The PDK used here is IHP SG13G2 with a modified .lib file: the timing, capacitance and power values were changed, while the .lef, .gds and wire RC files are unchanged. All results below are for the modified .lib, and differ from what the original PDK gives.

`src/rtl/uart_pkg.sv`:
```
// rtl/uart_pkg.sv - shared UART types and constants for receiver, transmitter and comms
package uart_pkg;

    typedef enum logic [2:0] {
        IDLE,
        START,
        DATA,
        STOP,
        WAIT_HIGH
    } uart_state_t;

    localparam int UART_CLKS_PER_BIT_DEFAULT = 25;
    localparam int UART_DATA_BITS            = 8;

endpackage

```
`src/rtl/sync_2ff.sv`:
```
// rtl/sync_2ff.sv - two-flop synchronizer for a single asynchronous input
module sync_2ff #(
    parameter logic RESET_VALUE = 1'b1
) (
    input  logic clk,
    input  logic rst,
    input  logic d,
    output logic q
);

    logic meta;

    always_ff @(posedge clk) begin
        if (rst) begin
            meta <= RESET_VALUE;
            q    <= RESET_VALUE;
        end else begin
            meta <= d;
            q    <= meta;
        end
    end

endmodule

```
`src/rtl/uart_byte_rx.sv`:
```
// rtl/uart_byte_rx.sv - oversampling 8N1 receiver with glitch rejection and framing-error flag
module uart_byte_rx
    import uart_pkg::*;
#(
    parameter int CLKS_PER_BIT = UART_CLKS_PER_BIT_DEFAULT
) (
    input  logic                      clk_in,
    input  logic                      rst_in,
    input  logic                      rx_in,
    output logic [UART_DATA_BITS-1:0] data_out,
    output logic                      valid_out,
    output logic                      framing_error_out,
    output logic                      busy_out
);

    localparam logic [15:0] HALF     = 16'(CLKS_PER_BIT / 2);
    localparam logic [15:0] BIT_LAST = 16'(CLKS_PER_BIT - 1);
    localparam logic [2:0]  LAST_IDX = 3'(UART_DATA_BITS - 1);

    logic rx_sync;

    sync_2ff #(
        .RESET_VALUE(1'b1)
    ) u_rx_sync (
        .clk(clk_in),
        .rst(rst_in),
        .d  (rx_in),
        .q  (rx_sync)
    );

    uart_state_t               state,     state_nxt;
    logic [15:0]               cnt,       cnt_nxt;
    logic [2:0]                bit_idx,   bit_idx_nxt;
    logic [UART_DATA_BITS-1:0] shift_reg, shift_nxt;
    logic [UART_DATA_BITS-1:0] data_nxt;
    logic                      valid_nxt;
    logic                      ferr_nxt;

    always_ff @(posedge clk_in) begin
        if (rst_in) begin
            state             <= IDLE;
            cnt               <= '0;
            bit_idx           <= '0;
            shift_reg         <= '0;
            data_out          <= '0;
            valid_out         <= 1'b0;
            framing_error_out <= 1'b0;
        end else begin
            state             <= state_nxt;
            cnt               <= cnt_nxt;
            bit_idx           <= bit_idx_nxt;
            shift_reg         <= shift_nxt;
            data_out          <= data_nxt;
            valid_out         <= valid_nxt;
            framing_error_out <= ferr_nxt;
        end
    end

    always_comb begin
        state_nxt   = state;
        cnt_nxt     = cnt;
        bit_idx_nxt = bit_idx;
        shift_nxt   = shift_reg;
        data_nxt    = data_out;
        valid_nxt   = 1'b0;
        ferr_nxt    = 1'b0;

        unique case (state)
            IDLE: begin
                if (!rx_sync) begin
                    state_nxt = START;
                    cnt_nxt   = '0;
                end
            end

            // Re-check the start bit at its centre; a short low pulse is a glitch.
            START: begin
                if (cnt == HALF - 16'd1) begin
                    cnt_nxt     = '0;
                    bit_idx_nxt = '0;
                    state_nxt   = rx_sync ? IDLE : DATA;
                end else begin
                    cnt_nxt = cnt + 16'd1;
                end
            end

            DATA: begin
                if (cnt == BIT_LAST) begin
                    shift_nxt[bit_idx] = rx_sync;
                    cnt_nxt            = '0;
                    bit_idx_nxt        = bit_idx + 3'd1;
                    if (bit_idx == LAST_IDX) begin
                        state_nxt = STOP;
                    end
                end else begin
                    cnt_nxt = cnt + 16'd1;
                end
            end

            // Leaving at mid-stop-bit keeps half a bit of slack for a back-to-back start edge.
            STOP: begin
                if (cnt == BIT_LAST) begin
                    cnt_nxt = '0;
                    if (rx_sync) begin
                        data_nxt  = shift_reg;
                        valid_nxt = 1'b1;
                        state_nxt = IDLE;
                    end else begin
                        ferr_nxt  = 1'b1;
                        state_nxt = WAIT_HIGH;
                    end
                end else begin
                    cnt_nxt = cnt + 16'd1;
                end
            end

            // A held-low line (break) must not decode as a stream of 0x00 bytes.
            WAIT_HIGH: begin
                if (rx_sync) begin
                    state_nxt = IDLE;
                end
            end

            default: begin
                state_nxt = IDLE;
            end
        endcase
    end

    assign busy_out = (state != IDLE);

endmodule

```
`config.mk`:
```
export PLATFORM = ihp-sg13g2
export DESIGN_NAME = uart_byte_rx
export DESIGN_NICKNAME = d
export VERILOG_FILES = /design/src/rtl/uart_pkg.sv /design/src/rtl/sync_2ff.sv /design/src/rtl/uart_byte_rx.sv
export SDC_FILE = /design/constraint.sdc
export NUM_CORES = 1
export LEC_CHECK = 0
export BUFFER_PORTS_ARGS = -buffer_cell sg13g2_buf_2
export CORE_MARGIN = 20
export CORE_UTILIZATION = 60
export DETAILED_ROUTE_END_ITERATION = 8
export GPL_TIMING_DRIVEN = 0
export LIB_FILES = /design/modified/sg13g2_stdcell_typ_1p20V_25C.lib
export PLACE_DENSITY_LB_ADDON = 0.05
export SLEW_MARGIN = 20
export SYNTH_ARGS = -nofsm -noshare
export SYNTH_HDL_FRONTEND = slang
export SYNTH_SLANG_ARGS = --single-unit
```
`constraint.sdc`:
```
create_clock -name clk_in -period 1.95 [get_ports clk_in]
set_input_delay 0.39 -clock clk_in [delete_from_list [all_inputs] [get_ports clk_in]]
set_output_delay 0.39 -clock clk_in [all_outputs]
set_load 0.02 [all_outputs]
```
`ihp-sg13g2_excerpts/config.mk`:
```
# From ihp-sg13g2/config.mk (excerpt)
# The design's config.mk overrides what is set with ?=.
export DONT_USE_CELLS += \
sg13g2_lgcp_1 \
sg13g2_sighold \
sg13g2_slgcp_1 \
sg13g2_dfrbp_2
export IO_PLACER_V ?= Metal2
export IO_PLACER_H ?= Metal3
export CORE_MARGIN ?= 17.5
export PLACE_DENSITY ?= 0.65
export MIN_ROUTING_LAYER    ?= Metal2
export MAX_ROUTING_LAYER    ?= Metal5
```
`ihp-sg13g2_excerpts/tech.lef`:
```
# From ihp-sg13g2/lef/sg13g2_tech.lef (excerpt)
LAYER Metal1
  TYPE ROUTING ;
  DIRECTION HORIZONTAL ;
  PITCH 0.42 ;
  WIDTH 0.16 ;
END Metal1
LAYER Metal2
  TYPE ROUTING ;
  DIRECTION VERTICAL ;
  PITCH 0.48 ;
  WIDTH 0.20 ;
END Metal2
LAYER Metal3
  TYPE ROUTING ;
  DIRECTION HORIZONTAL ;
  PITCH 0.42 ;
  WIDTH 0.20 ;
END Metal3
LAYER Metal4
  TYPE ROUTING ;
  DIRECTION VERTICAL ;
  PITCH 0.48 ;
  WIDTH 0.20 ;
END Metal4
LAYER Metal5
  TYPE ROUTING ;
  DIRECTION HORIZONTAL ;
  PITCH 0.42 ;
  WIDTH 0.20 ;
END Metal5
# From ihp-sg13g2/lef/sg13g2_stdcell.lef (excerpt)
SITE CoreSite
  CLASS CORE ;
  SIZE 0.48 BY 3.78 ;
END CoreSite
```
`ihp-sg13g2_excerpts/setRC.tcl`:
```
# From ihp-sg13g2/setRC.tcl (excerpt)
# kohm/um and pF/um, for estimates until the routed wires are extracted.
set_layer_rc -layer Metal2 -resistance 2.53519E-03 -capacitance 1.69121E-04
set_layer_rc -layer Metal3 -resistance 1.54329E-03 -capacitance 1.82832E-04
set_layer_rc -layer Metal4 -resistance 6.31424E-04 -capacitance 1.66454E-04
set_layer_rc -layer Metal5 -resistance 6.84051E-04 -capacitance 8.57431E-05
set_wire_rc -signal -resistance 2.07259E-03 -capacitance 1.73072E-04
set_wire_rc -clock -resistance 2.48603E-03 -capacitance 1.44812E-04
```
`ihp-sg13g2_excerpts/modified/cells.lib`:
```
/* modified .lib: these are not the original PDK's values */
/* An excerpt, not the whole library; the values are the modified ones that the flow read. It holds,
   for a selection of cell families, the type with the most total area after synthesis (run 1). It
   also covers part of the worst setup path after layout (run 1). Some of that path's arcs have
   their delay table, with only the index points near the path's slews and loads. Where several
   tables fit an arc's edges, the slowest sets its delay; tables that set no delay on this path are
   left out. The other tables are samples, cut to their first index points. Other cells, attributes
   and tables are omitted. */
/* /design/modified/sg13g2_stdcell_typ_1p20V_25C.lib (modified) */
library (sg13g2_stdcell_typ_1p20V_25C) {
  delay_model : table_lookup;
  capacitive_load_unit (1,pf);
  leakage_power_unit : "1pW";
  time_unit : "1ns";
  voltage_unit : "1V";
  nom_voltage : 1.2;
  power_lut_template (POWER_7x7ds1) {
    variable_1 : input_transition_time;
    variable_2 : total_output_net_capacitance;
  }
  lu_table_template (TIMING_DELAY_7x7ds1) {
    variable_1 : input_net_transition;
    variable_2 : total_output_net_capacitance;
  }
  power_lut_template (passive_POWER_7x1ds1) {
    variable_1 : input_transition_time;
  }
  cell (sg13g2_a21oi_1) {
    area : 9.072;
    cell_leakage_power : 120.201;
    pin (Y) {
      direction : "output";
      function : "!((A1*A2)+B1)";
      max_capacitance : 0.3;
      timing () {
        related_pin : "A1";
        timing_sense : negative_unate;
        timing_type : combinational;
        cell_rise (TIMING_DELAY_7x7ds1) {
          index_1 ("0.0186, 0.0966");
          index_2 ("0.001, 0.0234");
          values ( \
            "0.050663, 0.192999", \
            "0.0784596, 0.228055" \
          );
        }
      }
    }
    pin (A1) {
      direction : "input";
      capacitance : 0.00256183;
    }
    pin (A2) {
      direction : "input";
      capacitance : 0.00259207;
    }
    pin (B1) {
      direction : "input";
      capacitance : 0.00244655;
    }
  }
  cell (sg13g2_and2_1) {
    area : 9.072;
    cell_leakage_power : 144.491;
    pin (X) {
      direction : "output";
      function : "(A*B)";
      max_capacitance : 0.3;
    }
    pin (A) {
      direction : "input";
      capacitance : 0.0022883;
    }
    pin (B) {
      direction : "input";
      capacitance : 0.00228251;
    }
  }
  cell (sg13g2_and3_1) {
    area : 12.7008;
    pin (X) {
      direction : "output";
      function : "(A*B*C)";
      max_capacitance : 0.3;
      timing () {
        related_pin : "B";
        timing_sense : positive_unate;
        timing_type : combinational;
        cell_rise (TIMING_DELAY_7x7ds1) {
          index_1 ("0.0966, 0.174, 0.3294");
          index_2 ("0.001, 0.0234, 0.039");
          values ( \
            "0.182991, 0.290416, 0.352657", \
            "0.215104, 0.324877, 0.387257", \
            "0.263003, 0.377164, 0.439403" \
          );
        }
      }
    }
    pin (A) {
      direction : "input";
      capacitance : 0.00228215;
    }
    pin (B) {
      direction : "input";
      capacitance : 0.00226297;
    }
    pin (C) {
      direction : "input";
      capacitance : 0.00227023;
    }
  }
  cell (sg13g2_buf_1) {
    area : 7.2576;
    cell_leakage_power : 135.69;
    pin (X) {
      direction : "output";
      function : "A";
      max_capacitance : 0.3;
    }
    pin (A) {
      direction : "input";
      capacitance : 0.00212759;
    }
  }
  cell (sg13g2_buf_8) {
    area : 23.5872;
    pin (X) {
      direction : "output";
      function : "A";
      max_capacitance : 2.4;
      timing () {
        related_pin : "A";
        timing_sense : positive_unate;
        timing_type : combinational;
        cell_rise (TIMING_DELAY_7x7ds1) {
          index_1 ("0.0186, 0.0966, 0.174");
          index_2 ("0.001, 0.1872");
          values ( \
            "0.0921862, 0.212373", \
            "0.15457, 0.276697", \
            "0.195155, 0.320522" \
          );
        }
      }
    }
    pin (A) {
      direction : "input";
      capacitance : 0.00805183;
    }
  }
  cell (sg13g2_dfrbpq_1) {
    area : 48.9888;
    cell_leakage_power : 995.506;
    pin (Q) {
      direction : "output";
      function : "IQ";
      max_capacitance : 0.3;
      timing () {
        related_pin : "CLK";
        timing_sense : non_unate;
        timing_type : rising_edge;
        cell_fall (TIMING_DELAY_7x7ds1) {
          index_1 ("0.0186, 0.0966");
          index_2 ("0.001, 0.0234, 0.039");
          values ( \
            "0.206742, 0.280218, 0.3266", \
            "0.257138, 0.330783, 0.377348" \
          );
        }
      }
    }
    pin (CLK) {
      direction : "input";
      capacitance : 0.0026312;
      internal_power () {
        rise_power (passive_POWER_7x1ds1) {
          index_1 ("0.0186, 0.0966, 0.174");
          values ( \
            "0.0114887, 0.0110869, 0.0111144" \
          );
        }
      }
    }
    pin (D) {
      direction : "input";
      capacitance : 0.00134864;
    }
    pin (RESET_B) {
      direction : "input";
      capacitance : 0.00483233;
    }
    ff (IQ,IQN) {
      clear : "RESET_B'";
      clocked_on : "CLK";
      next_state : "D";
    }
  }
  cell (sg13g2_inv_1) {
    area : 5.4432;
    cell_leakage_power : 80.6441;
    pin (Y) {
      direction : "output";
      function : "!(A)";
      max_capacitance : 0.3;
      timing () {
        related_pin : "A";
        timing_sense : negative_unate;
        timing_type : combinational;
        cell_rise (TIMING_DELAY_7x7ds1) {
          index_1 ("0.0186, 0.0966, 0.174");
          index_2 ("0.001, 0.0234, 0.039");
          values ( \
            "0.0257059, 0.106121, 0.160171", \
            "0.0497917, 0.159224, 0.215427", \
            "0.0618241, 0.201288, 0.264046" \
          );
        }
      }
    }
    pin (A) {
      direction : "input";
      capacitance : 0.00232263;
    }
  }
  cell (sg13g2_mux2_1) {
    area : 18.144;
    cell_leakage_power : 477.898;
    pin (X) {
      direction : "output";
      function : "(!S*A0)+(S*A1)";
      max_capacitance : 0.3;
      timing () {
        related_pin : "S";
        timing_sense : negative_unate;
        timing_type : combinational;
        when : "(A0 * !A1)";
        cell_rise (TIMING_DELAY_7x7ds1) {
          index_1 ("0.174, 0.3294, 0.6408");
          index_2 ("0.001, 0.0234, 0.039");
          values ( \
            "0.171269, 0.241282, 0.285336", \
            "0.200958, 0.271036, 0.315152", \
            "0.242012, 0.31233, 0.356453" \
          );
        }
      }
      internal_power () {
        related_pin : "S";
        rise_power (POWER_7x7ds1) {
          index_1 ("0.0186, 0.0966");
          index_2 ("0.001, 0.0234");
          values ( \
            "0.00544606, 0.00567442", \
            "0.00539126, 0.00560804" \
          );
        }
      }
    }
    pin (A0) {
      direction : "input";
      capacitance : 0.0030308;
    }
    pin (A1) {
      direction : "input";
      capacitance : 0.00314422;
    }
    pin (S) {
      direction : "input";
      capacitance : 0.00550484;
    }
  }
  cell (sg13g2_nand2_1) {
    area : 7.2576;
    cell_leakage_power : 102.369;
    pin (Y) {
      direction : "output";
      function : "!(A*B)";
      max_capacitance : 0.3;
    }
    pin (A) {
      direction : "input";
      capacitance : 0.00349198;
    }
    pin (B) {
      direction : "input";
      capacitance : 0.00360353;
    }
  }
  cell (sg13g2_nand3_1) {
    area : 9.072;
    pin (Y) {
      direction : "output";
      function : "!(A*B*C)";
      max_capacitance : 0.3;
      timing () {
        related_pin : "C";
        timing_sense : negative_unate;
        timing_type : combinational;
        cell_fall (TIMING_DELAY_7x7ds1) {
          index_1 ("0.0186, 0.0966, 0.174");
          index_2 ("0.001, 0.0234");
          values ( \
            "0.0817261, 0.275294", \
            "0.118537, 0.319981", \
            "0.142841, 0.357762" \
          );
        }
      }
    }
    pin (A) {
      direction : "input";
      capacitance : 0.00348452;
    }
    pin (B) {
      direction : "input";
      capacitance : 0.00364148;
    }
    pin (C) {
      direction : "input";
      capacitance : 0.0036048;
    }
  }
  cell (sg13g2_nor2_1) {
    area : 7.2576;
    cell_leakage_power : 128.531;
    pin (Y) {
      direction : "output";
      function : "!(A+B)";
      max_capacitance : 0.3;
      internal_power () {
        related_pin : "B";
        rise_power (POWER_7x7ds1) {
          index_1 ("0.0186, 0.0966, 0.174");
          index_2 ("0.001, 0.0234");
          values ( \
            "0.00199674, 0.00237021", \
            "0.00192217, 0.00214379", \
            "0.00205991, 0.00212402" \
          );
        }
      }
    }
    pin (A) {
      direction : "input";
      capacitance : 0.00291905;
    }
    pin (B) {
      direction : "input";
      capacitance : 0.0028023;
    }
  }
  cell (sg13g2_nor2b_1) {
    area : 9.072;
    pin (Y) {
      direction : "output";
      function : "!(A+!B_N)";
      max_capacitance : 0.3;
      timing () {
        related_pin : "A";
        timing_sense : negative_unate;
        timing_type : combinational;
        cell_rise (TIMING_DELAY_7x7ds1) {
          index_1 ("0.0966, 0.174, 0.3294, 0.6408");
          index_2 ("0.001, 0.0234, 0.039");
          values ( \
            "0.057089, 0.199293, 0.28777", \
            "0.069204, 0.232066, 0.321939", \
            "0.0857281, 0.28909, 0.388113", \
            "0.107993, 0.375225, 0.497415" \
          );
        }
      }
    }
    pin (A) {
      direction : "input";
      capacitance : 0.00280654;
    }
    pin (B_N) {
      direction : "input";
      capacitance : 0.00217529;
    }
  }
  cell (sg13g2_o21ai_1) {
    area : 9.072;
    cell_leakage_power : 158.3;
    pin (Y) {
      direction : "output";
      function : "!((A1+A2)*B1)";
      max_capacitance : 0.3;
      timing () {
        related_pin : "A1";
        timing_sense : negative_unate;
        timing_type : combinational;
        cell_rise (TIMING_DELAY_7x7ds1) {
          index_1 ("0.0186, 0.0966");
          index_2 ("0.001, 0.0234");
          values ( \
            "0.0782046, 0.261644", \
            "0.111558, 0.299557" \
          );
        }
      }
    }
    pin (A1) {
      direction : "input";
      capacitance : 0.00343898;
    }
    pin (A2) {
      direction : "input";
      capacitance : 0.00340741;
    }
    pin (B1) {
      direction : "input";
      capacitance : 0.00327382;
    }
  }
  cell (sg13g2_or2_1) {
    area : 9.072;
    cell_leakage_power : 128.682;
    pin (X) {
      direction : "output";
      function : "(A+B)";
      max_capacitance : 0.3;
      timing () {
        related_pin : "A";
        timing_sense : positive_unate;
        timing_type : combinational;
        cell_rise (TIMING_DELAY_7x7ds1) {
          index_1 ("0.0186, 0.0966, 0.174");
          index_2 ("0.001, 0.0234, 0.039");
          values ( \
            "0.0952597, 0.206756, 0.280158", \
            "0.158066, 0.270447, 0.343939", \
            "0.19857, 0.31242, 0.385842" \
          );
        }
      }
    }
    pin (A) {
      direction : "input";
      capacitance : 0.00274031;
    }
    pin (B) {
      direction : "input";
      capacitance : 0.0025498;
    }
  }
  cell (sg13g2_tiehi) {
    area : 7.2576;
    cell_leakage_power : 95.8091;
    pin (L_HI) {
      direction : "output";
      function : "1";
    }
  }
  cell (sg13g2_xor2_1) {
    area : 14.5152;
    cell_leakage_power : 232.869;
    pin (X) {
      direction : "output";
      function : "(A^B)";
      max_capacitance : 0.3;
      timing () {
        related_pin : "A";
        timing_sense : non_unate;
        timing_type : combinational;
        cell_rise (TIMING_DELAY_7x7ds1) {
          index_1 ("0.0186, 0.0966");
          index_2 ("0.001, 0.0234, 0.039");
          values ( \
            "0.0933747, 0.303161, 0.446842", \
            "0.13887, 0.35579, 0.499939" \
          );
        }
      }
    }
    pin (A) {
      direction : "input";
      capacitance : 0.00494093;
    }
    pin (B) {
      direction : "input";
      capacitance : 0.00441662;
    }
  }
}
```
The following results are with the modified .lib, not the original.
Cells and area after synthesis (run 1), for the excerpt's cell types
{"lib_cell": "dfrbpq_1", "n": 42, "area_um2": 2057.5}
{"lib_cell": "mux2_1", "n": 18, "area_um2": 326.6}
{"lib_cell": "nor2_1", "n": 31, "area_um2": 225.0}
{"lib_cell": "a21oi_1", "n": 15, "area_um2": 136.1}
{"lib_cell": "nor2b_1", "n": 13, "area_um2": 117.9}
{"lib_cell": "nand2_1", "n": 15, "area_um2": 108.9}
{"lib_cell": "nand3_1", "n": 11, "area_um2": 99.8}
{"lib_cell": "and2_1", "n": 10, "area_um2": 90.7}
{"lib_cell": "xor2_1", "n": 5, "area_um2": 72.6}
{"lib_cell": "o21ai_1", "n": 7, "area_um2": 63.5}
{"lib_cell": "buf_1", "n": 7, "area_um2": 50.8}
{"lib_cell": "inv_1", "n": 9, "area_um2": 49.0}
{"lib_cell": "buf_8", "n": 2, "area_um2": 47.2}
{"lib_cell": "or2_1", "n": 4, "area_um2": 36.3}
{"lib_cell": "and3_1", "n": 1, "area_um2": 12.7}
{"lib_cell": "tiehi", "n": 1, "area_um2": 7.3}
{"lib_cell": "other types (16)", "n": 49, "area_um2": 558.6}
{"lib_cell": "total", "n": 240, "area_um2": 4060.4}

Worst setup path after layout (run 1), arc by arc
With extracted wires. A load is pins plus wire; the timer also models wire resistance, so a delay can differ from the table's value at that load.
{"block": "layout_path_start", "path_type": "reg2reg", "launch_clock_arrival_ns": 0.3961}
{"lib_cell": "dfrbpq_1", "arc": "CLK to Q", "edges": "rise to fall", "input_wire_delay_ns": 0.0000, "in_slew_ns": 0.0751, "fanout": 2, "output_load_pF": 0.0141, "cell_delay_ns": 0.2860, "t_out_ns": 0.6821}
{"lib_cell": "buf_2", "arc": "A to X", "edges": "fall to fall", "input_wire_delay_ns": 0.0001, "in_slew_ns": 0.0688, "fanout": 3, "output_load_pF": 0.0166, "cell_delay_ns": 0.1742, "t_out_ns": 0.8564}
{"lib_cell": "buf_1", "arc": "A to X", "edges": "fall to fall", "input_wire_delay_ns": 0.0001, "in_slew_ns": 0.0636, "fanout": 8, "output_load_pF": 0.0364, "cell_delay_ns": 0.2585, "t_out_ns": 1.1151}
{"lib_cell": "nor2b_1", "arc": "A to Y", "edges": "fall to rise", "input_wire_delay_ns": 0.0002, "in_slew_ns": 0.1948, "fanout": 3, "output_load_pF": 0.0107, "cell_delay_ns": 0.1442, "t_out_ns": 1.2595}
{"lib_cell": "nor2b_1", "arc": "B_N to Y", "edges": "rise to rise", "input_wire_delay_ns": 0.0001, "in_slew_ns": 0.1259, "fanout": 5, "output_load_pF": 0.0236, "cell_delay_ns": 0.2410, "t_out_ns": 1.5006}
{"lib_cell": "and3_1", "arc": "B to X", "edges": "rise to rise", "input_wire_delay_ns": 0.0002, "in_slew_ns": 0.2027, "fanout": 1, "output_load_pF": 0.0097, "cell_delay_ns": 0.2669, "t_out_ns": 1.7678}
{"lib_cell": "buf_8", "arc": "A to X", "edges": "rise to rise", "input_wire_delay_ns": 0.0001, "in_slew_ns": 0.0829, "fanout": 5, "output_load_pF": 0.0284, "cell_delay_ns": 0.1615, "t_out_ns": 1.9293}
{"lib_cell": "nand3_1", "arc": "C to Y", "edges": "rise to fall", "input_wire_delay_ns": 0.0004, "in_slew_ns": 0.0490, "fanout": 1, "output_load_pF": 0.0086, "cell_delay_ns": 0.1628, "t_out_ns": 2.0925}
{"lib_cell": "mux2_1", "arc": "S to X", "edges": "fall to rise", "input_wire_delay_ns": 0.0001, "in_slew_ns": 0.1845, "fanout": 1, "output_load_pF": 0.0025, "cell_delay_ns": 0.1779, "t_out_ns": 2.2705}
{"block": "layout_path_end", "t_arrival_ns": 2.2706, "t_required_ns": 2.1903, "setup_slack_ns": -0.0802}

The following results are with the modified .lib, not the original.
==> results_dict.tcl, run 1 <==
set metrics [dict create \
    cts_hold_buffers 0 \
    postSynthAreaPerCell_um2 16.9 \
    grt_pass1_wl_mm 10.9 \
    wl_per_cell_um 21.6 \
    io_buffers 12 \
    antenna_cells 0 \
    max_freq_mhz 493 \
    grt_pass1_vias 1777 \
    critical_path_class "register to register" \
    vias 1881 \
    yosysWarnings 1 \
    largest_reg_flops 16 \
    tightest_slew_ns 0.435 \
    crit_path_start_kind "register" \
    drt_iter0_markers 147 \
    syn_to_final_growth_pct 24.0 \
    setup_violations 6 \
    critPathCaptureType "register" \
    drt_pass1_iterations 4 \
    slew_headroom 0.827 \
    netlist_instances 240 \
    dp.cells 301 \
    drive_gt1_frac 0.190 \
    stdcell_count 337 \
    antenna_left 0 \
    fin_setup_tns_ns -0.264 \
    grt-ovfl-total 0 \
    synthesis.area_um2 4060 \
    antenna_found_initial 0 \
    grt_usage 0.0673 \
    fp.dieW_um 122 \
    place.gp.congestion 0.465 \
    ys_ff_latch 42 \
    cts.sinks 42 \
    power_density_nw_per_um2 345 \
    die_area_um2 14900 \
    ioPinCount 14 \
    drv_fanout 0 \
    final_net_count 336 \
    start_util 0.623 \
    wl_mm 7.28 \
    rsz0062_at_grt "yes" \
    fin_util 0.773 \
    tap_cells 0 \
    finalHoldViolCount 0 \
    cts-buffers-inserted 9 \
    period_share 1.04 \
    fp.coreArea_um2 6520 \
    grt_start_max_net_pins 9 \
    status "finished, violations left" \
    maxCapViolations 0 \
    die_y_um 122 \
    cts-root-buf "buf_4" \
    irDropWorstVdd_mv 4.85 \
    p_leak_nw 195 \
    violations "negative setup slack" \
    min_path_type "primary input to register" \
    drv_slew 0 \
    clk_latency_ns 0.40 \
    finalClockSkew_ns 0.0121 \
    crit_arrival_ns 2.27 \
    vias_per_cell 5.58 \
    h-tree-depth 3 \
    nFillCells 281 \
    drc 0 \
    dpl.hpwl_mm 4.84 \
    required_ns 2.19 \
    fin_ws_ns -0.0802 \
    yosysUniqueCellTypes 32 \
    cts_buffer_depth 2 \
    clk_pin_slew_ns 0.08 \
    cp_max_fo 8 \
    fin_crit_ns 2.03 \
    cts_tree "built" \
    synth_seq_area_share 0.507 \
    place_ws_ns -0.361 \
    rows 21 \
]
timing repair:
action / CTS / global route
gates resized for setup: 15 / 19
pin swaps: 3 / 12
endpoints found under the setup margin: 16 / 31
setup buffers: 7 / 16
layer usage:
| layer | up-vias | track usage | wire [µm] | part of all wire |
|---|---|---|---|---|
| Metal4 | 0 | 0 | 297 | 0.041 |
| Metal1 | 1001 | - | - | - |
| Metal5 | - | 0 | 0 | 0 |
| Metal2 | 829 | 0.176 | 4010 | 0.55 |
| Metal3 | 51 | 0.102 | 2970 | 0.41 |
path summary, 6_finish.rpt:
check	from	to	slack, ns	cells after the start
worst max-delay path	state[0]$_SDFFE_PP0P_	shift_reg[7]$_SDFFE_PP0P_	-0.08	8
worst min-delay path	rx_in	u_rx_sync.meta$_SDFF_PP1_	0.26	2
worst max register to register	state[0]$_SDFFE_PP0P_	shift_reg[7]$_SDFFE_PP0P_	-0.08	8
worst min register to register	u_rx_sync.meta$_SDFF_PP1_	u_rx_sync.q$_SDFF_PP1_	0.46	1
cells by family (layout without fill, tap and decap cells):
logic type,count (synthesis),after routing,share of synthesized area
buffers and inverters,21,77,0.0442
xor gates and xnor gates,9,9,0.0322
AOI/OAI and AO/OA,30,30,0.0719
DFF,42,42,0.507
and+or+nand+nor,119,119,0.263
muxes,18,18,0.0804
other,1,42,0.00179
placed cells by master, fill, tap and decap left out, types with 2 or more instances in the layout:
master	instances
buf_2	23
nor2b_1	13
mux2_1	18
buf_8	3
or2_1	4
buf_1	30
nand3b_1	3
dfrbpq_1	32
and2_1	10
nor2_2	2
a22oi_1	6
nor4_2	5
xor2_1	5
a21oi_2	2
buf_4	11
nor2_1	30
nand4_1	6
inv_1	9
tiehi	42
dfrbpq_2	10
xnor2_1	4
nand2b_1	6
nand2_1	14
nor3_1	4
nor3_2	5
o21ai_1	7
nand3_1	11
a21oi_1	13
through the flow:
stage / area, µm² / power [mW] / hold WS (ns)
after floorplan: 4360 / 1.34 / 0.385
after global placement: 4470 / 1.37 / 0.408
after detailed placement: 4530 / 1.38 / 0.432
after CTS: 4810 / 1.73 / 0.251
after global routing: 5030 / 1.80 / 0.240
final: 5030 / 1.74 / 0.258
cells in the mapped netlist (all sizes together):
cell | number | share of area
a221oi | 1 | 0.0036
buf | 12 | 0.032
a22oi | 6 | 0.016
nand2b | 6 | 0.013
nand3b | 3 | 0.0094
a21o | 1 | 0.0031
nand2 | 15 | 0.027
inv | 9 | 0.012
mux2 | 18 | 0.080
or4 | 1 | 0.0036
tiehi | 1 | 0.0018
or3 | 1 | 0.0031
nor2b | 13 | 0.029
nor2 | 32 | 0.058
nand3 | 11 | 0.025
o21ai | 7 | 0.016
nand4 | 6 | 0.016
nor4 | 6 | 0.021
and2 | 10 | 0.022
and3 | 1 | 0.0031
xor2 | 5 | 0.018
a21oi | 15 | 0.034
nor3 | 9 | 0.020
dfrbpq | 42 | 0.51
or2 | 5 | 0.012
xnor2 | 4 | 0.014
cell type report:
class | instances | area (µm²) | area share
flip-flops and latches | 42 | 2080 | 0.412
multi-input cells | 176 | 1900 | 0.378
repair buffers | 41 | 385 | 0.0764
tie cells | 42 | 305 | 0.0605
clock buffers | 15 | 185 | 0.0368
plain buffers | 12 | 132 | 0.0263
inverters | 9 | 49.0 | 0.00973
power breakdown:
group | switching (mW) | total (mW) | internal [mW]
registers | 0.00520 | 1.21 | 1.21
logic | 0.113 | 0.160 | 0.0466
clock network | 0.186 | 0.362 | 0.176
worst max-delay path, cell delays in order, from the launching register on:
cell and delay, ns:
dfrbpq_1 0.29, buf_2 0.17, buf_1 0.26, nor2b_1 0.14, nor2b_1 0.24, and3_1 0.27
buf_8 0.16, nand3_1 0.16, mux2_1 0.18
(Power assumes the default switching activity.)
==> inputs of run 2 (changes only) <==
Settings changed: BUFFER_PORTS_ARGS -buffer_cell sg13g2_buf_2 to not set, CORE_UTILIZATION 60 to 62, DONT_BUFFER_PORTS set to 1.
The following results are with the modified .lib, not the original.
==> run 2 against run 1 <==
The flow now finishes without violations. Final cell count decreased by 3.9%. Largest power group unchanged. Sequential share of layout area grew 1.5 points. Clock-buffer cell count unchanged. Largest cell class unchanged. Critical path type unchanged. Non-clock buffer count fell by 13. Setup slack better by 0.092 ns.
==> results_dict.tcl, run 2 (synthesis gave the netlist of run 1 again) <==
set metrics [dict create \
    status "finished, final reports clean" \
    cts_buffer_depth 2 \
    maxCapViolations 0 \
    area.sequential_um2 2080 \
    dpl.hpwl_mm 4.64 \
    hold_ws_ns 0.137 \
    power_density_nw_per_um2 356 \
    cts.sinks 42 \
    required_ns 2.21 \
    io_buffers 0 \
    die_area_um2 14600 \
    slew_headroom 0.841 \
    cts-root-buf "buf_4" \
    drt_iter0_markers 107 \
    finalClockSkew_ns 0.0124 \
    syn_to_final_growth_pct 19.6 \
    critPathCaptureType "register" \
    grt_pass1_vias 1799 \
    irDropWorstVdd_mv 3.41 \
    combPwrFrac 0.088 \
    drt_pass1_iterations 4 \
    wl_mm 6.59 \
    nFillCells 258 \
    finalHoldViolCount 0 \
    p_sw_mw 0.299 \
    grt-ovfl-total 0 \
    start_util 0.666 \
    drc 0 \
    final_cell_mix "42 x tiehi, 32 x dfrbpq_1, 29 x nor2_1" \
    cts-buffers-inserted 9 \
    layout_commonest_cell "tiehi" \
    p_leak_nw 168 \
    fp.coreArea_um2 6100 \
    final_net_count 323 \
    cp_max_fo 5 \
    place.gp.congestion 0.472 \
    cellInternalPower_mw 1.43 \
    grt_usage 0.0673 \
    p_seq_frac 0.701 \
    cts_tree "built" \
    swShare 0.173 \
    finalPower_mw 1.73 \
    cts_hold_buffers 0 \
    clk_latency_ns 0.41 \
    vias_per_cell 5.53 \
    antenna_left 0 \
    drive_gt1_frac 0.151 \
    min_path_type "primary input to register" \
    fin_crit_ns 1.94 \
    antenna_cells 0 \
    critical_path_class "register to register" \
    wl_per_cell_um 20.3 \
    drv_fanout 0 \
    clk_pin_slew_ns 0.08 \
    period_share 0.994 \
    grt_pass1_wl_mm 10.6 \
    crit_arrival_ns 2.20 \
    ioPinCount 14 \
    drv_slew 0 \
    max_freq_mhz 516 \
    rsz0062_at_grt "yes" \
    crit_path_start_kind "register" \
    grt_start_max_net_pins 9 \
    vias 1792 \
    antenna_found_initial 0 \
    setup_violations 0 \
    p_clk_frac 0.211 \
    rows 20 \
    tightest_slew_ns 0.399 \
    die_y_um 121 \
    largest_reg_flops 16 \
    multi_input_area_um2 1850 \
    tap_cells 0 \
    h-tree-depth 3 \
    fp.dieW_um 121 \
]
[run 2: layout make-up]
type,instances,share of cell area
multi-input cells,176,0.382
repair buffers,29,0.0575
tie cells,42,0.0628
clock buffers,15,0.0381
flip-flops and latches,42,0.428
inverters,9,0.0101
plain buffers,11,0.0224
[run 2: path summary, 6_finish.rpt]
check	start	to	slack [ns]	cells past startpoint
setup / recovery	cnt[15]$_SDFFE_PP0P_	shift_reg[2]$_SDFFE_PP0P_	0.01	7
hold / removal	rx_in	u_rx_sync.meta$_SDFF_PP1_	0.14	1
setup reg to reg	cnt[15]$_SDFFE_PP0P_	shift_reg[2]$_SDFFE_PP0P_	0.01	7
hold reg to reg	u_rx_sync.meta$_SDFF_PP1_	u_rx_sync.q$_SDFF_PP1_	0.44	1
[run 2: repair_timing]
item | in CTS | in global routing
gates resized for setup | 8 | 23
setup buffers | 4 | 17
endpoints found under the setup margin | 17 | 29
pin swaps | 3 | 13
[run 2: stage by stage]
| step | setup WS, ns | util | cell area [µm²] | setup TNS (ns) | std cells |
|---|---|---|---|---|---|
| global route | -0.129 | 0.796 | 4860 | -1.56 | 324 |
| floorplan | 0.248 | - | 4360 | 0 | 281 |
| finish | 0.0116 | 0.796 | 4860 | 0 | 324 |
| detailed placement | -0.395 | 0.724 | 4420 | -3.06 | 289 |
| global placement | -0.0455 | 0.715 | 4360 | -0.313 | 281 |
| CTS | -0.0233 | 0.765 | 4670 | -0.0302 | 308 |
[run 2: power by group through the flow]
| stage | sequential, mW | clock [mW] | combinational [mW] |
|---|---|---|---|
| after floorplan | 1.24 | 0 | 0.106 |
| after global placement | 1.24 | 0 | 0.132 |
| after detailed placement | 1.24 | 0 | 0.139 |
| after CTS | 1.21 | 0.378 | 0.141 |
| after global routing | 1.21 | 0.415 | 0.170 |
| final | 1.21 | 0.364 | 0.152 |
[run 2: critical path, stage by stage (launching register included)]
cell      delay [ns]
dfrbpq_2        0.28
nor2_2          0.07
nand4_1         0.29
nor4_2          0.27
buf_8           0.23
nand3b_1        0.28
nor3_1          0.18
mux2_1          0.20
[run 2: metal layers]
metal	track usage	routed length (µm)
Metal2	0.172	3480
Metal3	0.105	2950
Metal4	0	161
Metal5	0	0
==> inputs of run 3 (changes only) <==
Settings changed: CORE_UTILIZATION 62 to 40.
The following results are with the modified .lib, not the original.
==> run 3 against run 2 <==
Worst hold slack gained 0.0028 ns. Maximum frequency increased by 0.90%. Sequential share of layout area down 0.35 points. Largest cell class unchanged. Largest power group unchanged.
==> results_dict.tcl, run 3 (synthesis gave the netlist of run 1 again) <==
set metrics [dict create \
    status "finished, final reports clean" \
    grt_pass1_wl_mm 10.7 \
    ioPinCount 14 \
    drt_pass1_iterations 4 \
    slowest_stage "dfrbpq_2" \
    grt_pass1_vias 1869 \
    fin_ws_ns 0.0288 \
    cts-root-buf "buf_4" \
    clk_latency_ns 0.41 \
    drc 0 \
    combPwrFrac 0.088 \
    final_cell_mix "42 x tiehi, 35 x dfrbpq_1, 29 x nor2_1" \
    vias_per_cell 5.40 \
    critical_path_class "register to register" \
    p_leak_nw 504 \
    io_buffers 0 \
    fp.coreArea_um2 9480 \
    rsz0062_at_grt "yes" \
    period_share 0.985 \
    drv_fanout 0 \
    max_freq_mhz 521 \
    swShare 0.178 \
    setup_violations 0 \
    drive_gt1_frac 0.157 \
    crit_arrival_ns 2.17 \
    drv_slew 0 \
    largest_reg_flops 16 \
    antenna_found_initial 0 \
    slew_headroom 0.867 \
    cts.sinks 42 \
    p_seq_frac 0.697 \
    fp.dieW_um 141 \
    dpl.hpwl_mm 4.80 \
    critPathMaxStageDelay_ns 0.30 \
    wl_metal3_mm 3.31 \
    power_density_nw_per_um2 356 \
    cts_buffer_depth 2 \
    path_cells "nor2_2, nand4_1, nor4_2, buf_2, and3_1, buf_8, nand3_1, mux2_1" \
    layout_commonest_cell "tiehi" \
    p_clk_frac 0.215 \
    cts-buffers-inserted 9 \
    tightest_slew_ns 0.333 \
    tap_cells 0 \
    grt_usage 0.0487 \
    cellInternalPower_mw 1.43 \
    wl_mm 6.65 \
    vias 1722 \
    maxCapViolations 0 \
    p_sw_mw 0.310 \
    rows 25 \
    drt_iter0_markers 84 \
    hold_ws_ns 0.139 \
    antenna_left 0 \
    cts_tree "built" \
    syn_to_final_growth_pct 20.2 \
    cp_max_fo 5 \
    die_y_um 141 \
    critPathCaptureType "register" \
    grt_start_max_net_pins 9 \
    grt-ovfl-total 0 \
    wl_metal4_um 99 \
    crit_path_start_kind "register" \
    place_area_um2 4420 \
    irDropWorstVdd_mv 3.29 \
    crit_family "simple AND/OR/NAND/NOR gates" \
    cts_hold_buffers 0 \
    clk_pin_slew_ns 0.08 \
    place_ws_ns -0.405 \
    start_util 0.428 \
    wl_per_cell_um 20.8 \
    fin_area_um2 4880 \
    drt-metal2-wl_mm 3.25 \
    finalPower_mw 1.74 \
    fin_crit_ns 1.92 \
    finalHoldViolCount 0 \
    die_area_um2 19800 \
    antenna_cells 0 \
    place.gp.congestion 0.472 \
    required_ns 2.20 \
    h-tree-depth 3 \
    stdcell_count 319 \
    min_path_type "primary input to register" \
    dp.cells 289 \
    finalClockSkew_ns 0.0170 \
    rrSetupSlack_ns 0.03 \
    final_net_count 318 \
    crit_buf_inv 2 \
]
==> run 3: changes by cell type in the layout (fill, tap and decap cells not counted), sizes merged <==
cell and delta:
buf -5
==> run 3: worst paths after layout <==
| kind | depth (start not counted) | start | endpoint |
|---|---|---|---|
| worst max-delay path | 8 | cnt[6]$_SDFFE_PP0P_ | shift_reg[7]$_SDFFE_PP0P_ |
| worst max register to register | 8 | cnt[6]$_SDFFE_PP0P_ | shift_reg[7]$_SDFFE_PP0P_ |
| worst min register to register | 1 | u_rx_sync.meta$_SDFF_PP1_ | u_rx_sync.q$_SDFF_PP1_ |
| worst min-delay path | 1 | rx_in | u_rx_sync.meta$_SDFF_PP1_ |
==> run 3: per-stage QoR <==
step,util,TNS (ns)
finish,0.515,0
global route,0.515,-0.902
CTS,0.492,0
detailed placement,0.466,-3.17
global placement,0.460,-0.578
floorplan,-,0
==> run 3: routing by layer <==
| layer | vias to the layer above | share of wire | GRT usage |
|---|---|---|---|
| Metal5 | - | 0 | 0 |
| Metal4 | 0 | 0.015 | 0 |
| Metal3 | 19 | 0.50 | 0.0883 |
| Metal2 | 738 | 0.49 | 0.108 |
| Metal1 | 965 | - | - |
==> run 3: power groups by stage <==
stage | combinational [mW] | sequential (mW) | clock, mW
final | 0.153 | 1.21 | 0.375
after global routing | 0.173 | 1.21 | 0.418
after CTS | 0.144 | 1.21 | 0.391
after detailed placement | 0.142 | 1.24 | 0
after global placement | 0.137 | 1.24 | 0
after floorplan | 0.106 | 1.24 | 0
==> run 3: repair_timing <==
action	4_1_cts	5_1_grt
hold endpoints to repair	0	0
setup buffers	6	9
endpoints found under the setup margin	18	33
pin swaps	3	15
gates resized for setup	6	23
==> run 3: area by class of cell <==
class                      instances  area (µm²)
clock buffer                      15         185
buffer                            12         131
timing repair buffer              23         252
inverter                           9        49.0
multi-input combinational        176        1890
fill                             551        4600
sequential                        42        2070
tie                               42         305
